### config.mk
export PLATFORM = ihp-sg13g2
export DESIGN_NAME = moving_average_stream
export DESIGN_NICKNAME = d
export VERILOG_FILES = /design/src/rtl/moving_average_stream_pkg.sv /design/src/rtl/sample_delay_line.sv /design/src/rtl/moving_average_stream.sv
export SDC_FILE = /design/constraint.sdc
export NUM_CORES = 1
export LEC_CHECK = 0
export BUFFER_PORTS_ARGS = -buffer_cell sg13g2_buf_2
export CAP_MARGIN = 20
export CORE_UTILIZATION = 50
export CTS_CLUSTER_DIAMETER = 150
export DETAILED_ROUTE_END_ITERATION = 8
export PLACE_DENSITY = 0.71
export REMOVE_ABC_BUFFERS = 1
export SETUP_SLACK_MARGIN = 0.2
export SLEW_MARGIN = 20
export SYNTH_ARGS = -nofsm -noshare
export SYNTH_HDL_FRONTEND = slang
export SYNTH_SLANG_ARGS = --single-unit
### constraint.sdc
create_clock -name system1000 -period 3.5 [get_ports system1000]
set_input_delay 0.35 -clock system1000 [delete_from_list [all_inputs] [get_ports system1000]]
set_output_delay 0.35 -clock system1000 [all_outputs]
set_load 0.02 [all_outputs]
### src/rtl/moving_average_stream_pkg.sv
// Shared types and width helpers for the moving-average streaming filter.
package moving_average_pkg;

  // Output selection: raw window sum, or sum scaled down by the window depth.
  typedef enum logic {
    MA_SUM     = 1'b0,
    MA_AVERAGE = 1'b1
  } ma_mode_e;

  // Accumulator width that holds DEPTH full-scale samples without wrapping.
  function automatic int acc_width(input int data_w, input int log2_depth);
    return data_w + log2_depth;
  endfunction

endpackage

### src/rtl/sample_delay_line.sv
// Enabled shift register of DEPTH samples; tap 0 is the newest, the
// oldest tap is exposed so a running-sum filter can subtract it.
module sample_delay_line #(
  parameter int DATA_W = 8,
  parameter int DEPTH  = 16
) (
  input  logic              clk_i,
  input  logic              rst_i,
  input  logic              clear_i,
  input  logic              en_i,
  input  logic [DATA_W-1:0] data_i,
  output logic [DATA_W-1:0] oldest_o
);

  logic [DATA_W-1:0] taps_q [DEPTH];

  // Shift on enable; clear and reset both empty the window to zeros.
  always_ff @(posedge clk_i or posedge rst_i) begin
    if (rst_i) begin
      for (int i = 0; i < DEPTH; i++) taps_q[i] <= '0;
    end else if (clear_i) begin
      for (int i = 0; i < DEPTH; i++) taps_q[i] <= '0;
    end else if (en_i) begin
      taps_q[0] <= data_i;
      for (int i = 1; i < DEPTH; i++) taps_q[i] <= taps_q[i-1];
    end
  end

  assign oldest_o = taps_q[DEPTH-1];

endmodule

### src/rtl/moving_average_stream.sv
// Streaming moving-average filter: running window sum with a registered
// SUM/AVERAGE output, a warm-up gate and a synchronous clear.
//
// Handshake: a sample transfers on a clock edge where in_valid && in_ready;
// a result transfers where out_valid && out_ready. in_ready is
// !out_valid || out_ready, so a stalled output freezes the whole block and
// the only combinational input-to-output path is out_ready -> in_ready.
module moving_average_stream
  import moving_average_pkg::*;
#(
  parameter int       DATA_W     = 8,
  parameter int       LOG2_DEPTH = 4,
  parameter ma_mode_e MODE       = MA_AVERAGE,
  parameter int       WARMUP     = 1
) (
  input  logic                                 system1000,
  input  logic                                 system1000_rst,
  input  logic                                 clear,
  input  logic                                 in_valid,
  output logic                                 in_ready,
  input  logic        [DATA_W-1:0]             in_data,
  output logic                                 out_valid,
  input  logic                                 out_ready,
  output logic signed [DATA_W+LOG2_DEPTH-1:0]  out_data,
  output logic signed [DATA_W+LOG2_DEPTH-1:0]  out_sum,
  output logic                                 window_full
);

  localparam int DEPTH = 1 << LOG2_DEPTH;
  localparam int ACC_W = acc_width(DATA_W, LOG2_DEPTH);
  localparam int EXT_W = ACC_W - DATA_W;
  localparam int CNT_W = LOG2_DEPTH + 1;
  localparam logic [CNT_W-1:0] DEPTH_CNT = CNT_W'(DEPTH);

  logic signed [ACC_W-1:0] sum_q, sum_d;
  logic signed [ACC_W-1:0] out_data_q, out_data_d;
  logic        [CNT_W-1:0] cnt_q, cnt_d;
  logic                    out_valid_q, out_valid_d;

  logic                    accept;
  logic        [DATA_W-1:0] oldest;
  logic signed [ACC_W-1:0] sum_next;

  assign in_ready = !out_valid_q || out_ready;
  assign accept   = in_valid && in_ready;

  sample_delay_line #(
    .DATA_W (DATA_W),
    .DEPTH  (DEPTH)
  ) u_delay (
    .clk_i    (system1000),
    .rst_i    (system1000_rst),
    .clear_i  (clear),
    .en_i     (accept),
    .data_i   (in_data),
    .oldest_o (oldest)
  );

  // Sign-extend both ends of the window so the sum is exact at full scale.
  assign sum_next = sum_q
                  + $signed({{EXT_W{in_data[DATA_W-1]}}, in_data})
                  - $signed({{EXT_W{oldest[DATA_W-1]}}, oldest});

  // Next-state: clear beats accept; an idle transfer drops out_valid.
  always_comb begin
    sum_d       = sum_q;
    cnt_d       = cnt_q;
    out_data_d  = out_data_q;
    out_valid_d = out_valid_q;
    if (clear) begin
      sum_d       = '0;
      cnt_d       = '0;
      out_data_d  = '0;
      out_valid_d = 1'b0;
    end else if (accept) begin
      sum_d       = sum_next;
      cnt_d       = (cnt_q == DEPTH_CNT) ? cnt_q : cnt_q + 1'b1;
      out_data_d  = (MODE == MA_SUM) ? sum_next : (sum_next >>> LOG2_DEPTH);
      out_valid_d = !((WARMUP != 0) && (cnt_d != DEPTH_CNT));
    end else if (out_valid_q && out_ready) begin
      out_valid_d = 1'b0;
    end
  end

  // State and output registers.
  always_ff @(posedge system1000 or posedge system1000_rst) begin
    if (system1000_rst) begin
      sum_q       <= '0;
      cnt_q       <= '0;
      out_data_q  <= '0;
      out_valid_q <= 1'b0;
    end else begin
      sum_q       <= sum_d;
      cnt_q       <= cnt_d;
      out_data_q  <= out_data_d;
      out_valid_q <= out_valid_d;
    end
  end

  assign out_valid   = out_valid_q;
  assign out_data    = out_data_q;
  assign out_sum     = sum_q;
  assign window_full = (cnt_q == DEPTH_CNT);

endmodule

==> results of run 1 <==
## cell usage after synthesis (3+ instances only)
library cell	count	area, um^2
nand2_1	274	1989
dfrbpq_1	146	7152
a21oi_1	138	1252
buf_1	61	442.7
nor2_1	39	283.0
o21ai_1	21	190.5
xnor2_1	20	290.3
nand2b_1	11	99.79
nand3_1	11	99.79
nor2b_1	10	90.72
inv_1	9	48.99
and2_1	8	72.58
nand4_1	8	87.09
xor2_1	8	116.1
a221oi_1	7	101.6
buf_8	7	165.1
mux2_1	7	127.0
a21o_1	6	76.20
nor3_1	6	54.43
buf_4	5	72.58
nand3b_1	5	63.50
and3_1	3	38.10
or2_1	3	27.22
## state kept, by name (all words and copies together), names as in the netlist
name,count
u_delay.taps_q,120
out_sum,11
u_delay.oldest_o,8
cnt_q,5
out_data,1
out_valid,1
## metal layers
layer / vias to the layer above / global-route usage [%] / wire length [um]
Metal2: 2721 / 20.05 / 12000
Metal5: - / 0 / 20
Metal4: 2 / 0.1600 / 535
Metal1: 3078 / - / -
Metal3: 129 / 11.06 / 8869
## worst max-delay path: cells and delay by family (launching register included)
family,cells,cell delay [ps]
compound gates,5,1000
simple gates,5,920
mux,2,360
flops,1,250
## cell type report
cell class	count	area share, %
clock inverters	14	0.5047
inverters	9	0.3244
multi-input cells	599	34.72
clock buffers	49	9.962
flip-flops and latches	146	47.37
repair buffers	138	7.126
## power by group
part	total (uW)	switching (uW)	internal (uW)
registers	2350	33.5	2310
clock network	1960	593	1370
logic	415	253	162
## worst paths after layout
check                                      endpoint  slack, ps  cells past startpoint
worst max-delay path                     out_sum[9]        860                     12
worst min-delay path             u_delay.taps_q[64]        150                      2
worst max register to register           out_sum[9]        860                     12
worst min register to register   u_delay.taps_q[48]        290                      2
max in group asynchronous        u_delay.taps_q[56]       2230                      6
min in group asynchronous       u_delay.taps_q[125]        340                      2
## cells by family (layout without fill, tap and decap cells)
group,after synthesis,after routing
compound gates,173,173
xor+xnor,28,28
buf+inv,82,210
flops,146,146
mux,7,7
simple gates,391,391
## through the flow
step / utilization, % / hold slack (ps) / std cells / total power (uW)
floorplan: - / 266.5 / 754 / 2635
global placement: 52.80 / 278.0 / 892 / 2760
detailed placement: 52.80 / 283.0 / 892 / 2776
CTS: 58.97 / 149.2 / 955 / 4735
global route: 58.97 / 146.8 / 955 / 4857
finish: 58.97 / 151.3 / 955 / 4721
==> key figures, run 1 <==
Outcome
  – Status: finished with violations
  – Failing checks: max-fanout violations

Timing
  – RSZ-0062 raised after global routing: no
  – Setup Viol. Count Final: 0
  – Final Slew Violations: 0
  – Slew margin rel.: 85.48%
  – Max Clock Skew: ~7.3 ps
  – Period utilization: about 75%
  – Post-route setup TNS: 0 ps
  – Final worst slack: 860.1 ps
  – Max-fanout violation count: 1
  – Tmin final: between 2000 and 3000 ps
  – Worst-Margin Slew: about 360 ps
  – Hold Fails Final Rpt: 0
  – Fmax: about 0.38 GHz

Die
  – Row cnt: 42
  – Die area: a little under 40000 um^2
  – I/O pins: 40
  – Die Ht: 197.0 um
  – Initial core utilization: 51.25%
  – DIE WIDTH: a little under 200 um
  – CORE AREA: 25600 um^2
  – Tapcells: 0

Critical path
  – Crit path launch: out_sum[1]
  – CP cell instances: nand2_2, a21o_1, a221oi_1, nand4_1, and3_2, a221oi_1, nand3b_1, nand3_1, a221oi_1, a221oi_1, mux2_1, mux2_1
  – Critical Path AT: about 2900 ps
  – CP max stage delay: 290 ps
  – Data required time of the critical path: between 3000 and 4000 ps
  – Critical path class: register to register
  – Setup crit end kind: register
  – RR Startpoint: out_sum[1]
  – CP startpoint kind: register
  – Critical path peak fanout: 5
  – Crit path top cell by count: a221oi_1
  – Worst path slowest cell: a221oi_1

Detailed routing
  – Routed vias/inst: between 6 and 7
  – Routed via count: ~6000
  – DRC: 0
  – Drt wl/cell: approximately 22 um
  – Post-route ant nets: 0
  – DR pass1 iterations: 4
  – Initial DRC Count: 288
  – Drt total wl: 21.43 mm

Clock tree
  – Setup bufs post-CTS: 0
  – CTS tree: built
  – H-tree Lvls: 5
  – CTS Buf Count: 49
  – Clk buf depth: 3
  – Root buf cell: buf_8
  – Skew-Pair Late Insertion Delay: around 370 ps
  – Clock-pin slew on the worst setup and hold paths: around 30 ps
  – Post-CTS sizing: 0
  – CTS sink cnt: 146
  – Hold_buf cts: 0

Synthesis
  – Post-synthesis sequential area ratio: between 50% and 60%
  – Fraction of the mapped netlist area in simple logic gates: 23.45%
  – Avg Synthesized Cell Area: between 15 and 20 um^2
  – Xor/xnor cell area share of the yosys netlist: between 3 and 4%
  – Distinct cell type count after synthesis: 32
  – Synth warnings: 1
  – Compound-gate portion of the synthesized area: about 12%
  – Largest family of logic cells by synthesized area: simple AND/OR/NAND/NOR gates
  – Mux contribution to synthesized area: 0.9678%
  – Mapped Cells: 827
  – Predominant post-synthesis flop cell: dfrbpq_1
  – Mapped cell area: 13120 um^2
  – Post-synthesis register bit count: between 100 and 150

Finish
  – Final Cell Area: 15100 um^2
  – Filler cells: 1313
  – Area grow syn2layout: 15.06%
  – Multi-input logic area: between 5000 and 6000 um^2
  – Commonest non-fill, non-tap cell in the layout: nand2_1
  – Register area: roughly 7000 um^2
  – Ratio of cells with drive above 1 in the final layout: 10.26%
  – Most frequent cells in the layout: nand2_1, dfrbpq_1, a21oi_1
  – # nets final: about 960
  – Inserted Diodes: 0

Min path
  – HP Class: input pin to register
  – Hold Path Origin: clear

Run
  – Max-capacitance violation count: 0

Global routing
  – Gr usage total: roughly 7.6%
  – First-pass GRT wire length: approximately 36 mm
  – Remaining Overflow, GRT: 0
  – Antenna violations before repair: 0
  – Largest net degree at the start of global routing: 17
  – Vias in the first global route: ~6000

Power and ir drop
  – Pwr dens: around 310 nW/um^2
  – LEAKAGE: between 0.7 and 0.8 uW
  – IR Drop Worst-Case VDD: roughly 4800 uV

Place
  – GP Congestion: roughly 0.48
  – Port Buffers: 39
  – Placement Cell Area: approximately 14000 um^2
  – Dpl ws: slightly below 800 ps
  – Dpl hpwl: ~15 mm
Power figures use the tool's default switching activity.
==> inputs of run 2 (changes only) <==
PLACE_DENSITY = 0.73   (was 0.71)
clock period = 2.3 ns   (was 3.5 ns; I/O delays follow)
==> key figures, run 2 (synthesis gave the netlist of run 1 again) <==
Critical path
  – CP cell instances: nor2_2, a21o_1, a221oi_1, nand4_1, buf_1, nand3_1, a221oi_1, buf_2, or4_1, nand3_1, a221oi_1, a221oi_1, mux2_1, mux2_1
  – Critical Path AT: 2490 ps (-400 ps)
  – Crit path depth: 14 (+2)
  – Worst reg-to-reg path cell count: 14 (+2)
  – Critical path class: register to register
  – Crit path top cell by count: a221oi_1
  – Worst path slowest cell: a221oi_1
  – Critical path peak fanout: 5 (unchanged)
  – Setup crit end kind: register
  – CP startpoint kind: register
  – Worst path buffer plus inverter count: 2 (+2)
  – Data required time of the critical path: 2550 ps (-1200 ps)
  – CP max stage delay: 260 ps (-30 ps)
  – Top Family by Delay on Critical Path: compound AO/OA/AOI/OAI gates

Detailed routing
  – Routed via count: 5862 (-1.1%)
  – Drt total wl: 21.23 mm (-0.90%)
  – DR pass1 iterations: 4 (unchanged)
  – DRC: 0 (unchanged)
  – Routed vias/inst: 5.951 (-4.2%)
  – Drt wl/cell: 21.56 um (-3.9%)
  – Post-route ant nets: 0 (unchanged)
  – Initial DRC Count: 351 (+22%)

Finish
  – Fin util: 59.92% (+0.95 points)
  – Non-filler instance count after layout: 985 (+3.1%)
  – Most frequent cells in the layout: nand2_1, dfrbpq_1, a21oi_1
  – Area grow syn2layout: 16.91%
  – # nets final: 986 (+3.1%)
  – Largest register FFs: 120 (unchanged)
  – Inserted Diodes: 0 (unchanged)
  – Top reg by flops: u_delay.taps_q
  – Ratio of cells with drive above 1 in the final layout: 11.07% (+0.80 points)
  – Commonest non-fill, non-tap cell in the layout: nand2_1

Global routing
  – Vias in the first global route: 6006 (+0.28%)
  – Antenna violations before repair: 0 (unchanged)
  – Gr usage total: 7.591% (+0.028 points)
  – Largest net degree at the start of global routing: 17 (unchanged)
  – First-pass GRT wire length: 35.92 mm (about the same)
  – Remaining Overflow, GRT: 0 (unchanged)

Clock tree
  – CTS sink cnt: 146 (unchanged)
  – H-tree Lvls: 5 (unchanged)
  – Clk buf depth: 3 (unchanged)
  – Root buf cell: buf_8
  – CTS tree: built
  – Skew-Pair Late Insertion Delay: 370 ps (about the same)
  – Clock-pin slew on the worst setup and hold paths: 30 ps (about the same)
  – CTS Buf Count: 49 (unchanged)
  – Hold_buf cts: 0 (unchanged)

Timing
  – Final Slew Violations: 0 (unchanged)
  – Slew margin rel.: 88.62% (+3.1 points)
  – Setup Viol. Count Final: 0 (unchanged)
  – RSZ-0062 raised after global routing: yes
  – Fmax: 0.4459 GHz (+18%)
  – Max-fanout violation count: 1 (unchanged)
  – Hold Slack: 69.18 ps (-82.08 ps)
  – Max Clock Skew: 3.959 ps (-3.337 ps)
  – Period utilization: 97.51% (+22 points)
  – Tmin final: 2243 ps (-397.2 ps)
  – Hold Fails Final Rpt: 0 (unchanged)
  – Worst-Margin Slew: 285.2 ps (-78.95 ps)

Die
  – Die Ht: 197.0 um (unchanged)
  – I/O pins: 40 (unchanged)
  – Initial core utilization: 51.25% (unchanged)
  – CORE AREA: 25600 um^2 (unchanged)
  – Tapcells: 0 (unchanged)
  – DIE WIDTH: 197.0 um (unchanged)
  – Row cnt: 42 (unchanged)
  – Die area: 38810 um^2 (unchanged)

Power and ir drop
  – Gate power share: 9.2% (+0.4 points)
  – P_int: 5871 uW (+53%)
  – LEAKAGE: 0.7382 uW (-1.3%)
  – Sw Ratio: 18.51% (-0.11 points)
  – Clk pwr share: 41.2% (-0.3 points)
  – Total power: 7206 uW (+53%)
  – Pwr dens: 469.6 nW/um^2 (+50%)
  – IR Drop Worst-Case VDD: 16260 uV (+240%)
  – Net switching power: 1334 uW (+52%)
  – Sequential Power Share: 49.5% (-0.2 points)

Place
  – GP Congestion: 0.4732 (-1.0%)
  – Dpl hpwl: 15.29 mm (-0.77%)
  – Placed cells: 914 (+2.5%)
  – Port Buffers: 39 (unchanged)

Outcome
  – Status: finished with violations
  – Failing checks: max-fanout violations

Run
  – Max-capacitance violation count: 0 (unchanged)

Min path
  – WHS Path Cells: 2 (unchanged)
  – HP Class: input pin to register
## run 2: changes by cell type in the layout (fill, tap and decap cells not counted), sizes merged
| cell | previous run | this run |
|---|---|---|
| buf | 187 | 217 |
## run 2: per-layer routing
| layer | wire (um) | GRT usage (%) | vias to the layer above | share of wire, % |
|---|---|---|---|---|
| Metal1 | - | - | 3135 | - |
| Metal2 | 11530 | 19.73 | 2629 | 54 |
| Metal3 | 9086 | 11.53 | 96 | 43 |
| Metal4 | 586 | 0 | 2 | 2.8 |
| Metal5 | 25 | 0 | - | 0.12 |
## run 2: stage by stage
| step | setup TNS [ps] | setup slack [ps] | cell area, um^2 |
|---|---|---|---|
| after global routing | -372.8 | -110.1 | 15340 |
| after detailed placement | -138.2 | -70.50 | 13690 |
| after CTS | 0 | 114.0 | 15320 |
| final | 0 | 57.22 | 15340 |
| after global placement | 0 | 7.321 | 13690 |
| after floorplan | -125130 | -753.6 | 12440 |
## run 2: final timing paths
kind                               startpoint                   to  slack [ps]
setup / recovery                   out_sum[0]           out_sum[9]          60
hold / removal                          clear   u_delay.taps_q[66]          70
setup reg to reg                   out_sum[0]           out_sum[9]          60
hold reg to reg            u_delay.taps_q[25]   u_delay.taps_q[17]         290
max in group asynchronous      system1000_rst   u_delay.taps_q[24]        1390
min in group asynchronous      system1000_rst  u_delay.taps_q[100]         180
## run 2: cell type report
cell class | count | area, um^2
inverter | 9 | 48.99
sequential | 146 | 7156
timing repair buffer | 168 | 1306
clock inverter | 14 | 76.20
multi-input combinational | 599 | 5251
clock buffer | 49 | 1504
fill | 1300 | 10260
## run 2: worst reg2reg max path, stage by stage (launching register included)
cell and delay (ps):
dfrbpq_2 200, nor2_2 60, a21o_1 120, a221oi_1 170, nand4_1 190, buf_1 110, nand3_1 70, a221oi_1 70
buf_2 120, or4_1 230, nand3_1 80, a221oi_1 110, a221oi_1 260, mux2_1 220, mux2_1 130
## run 2: what timing repair did
item / 4_1_cts / 5_1_grt
resized for setup: 4 / 2
setup buffers: 6 / 2
hold endpoints to repair: 0 / 0
setup endpoints to repair: 5 / 7
pin swaps: 13 / 12
## run 2: power groups by stage
stage	clock (uW)	combinational (uW)	sequential, uW
finish	2970	664	3570
global route	3130	735	3570
CTS	3000	662	3570
detailed placement	0	646	3600
global placement	0	636	3600
floorplan	0	343	3670
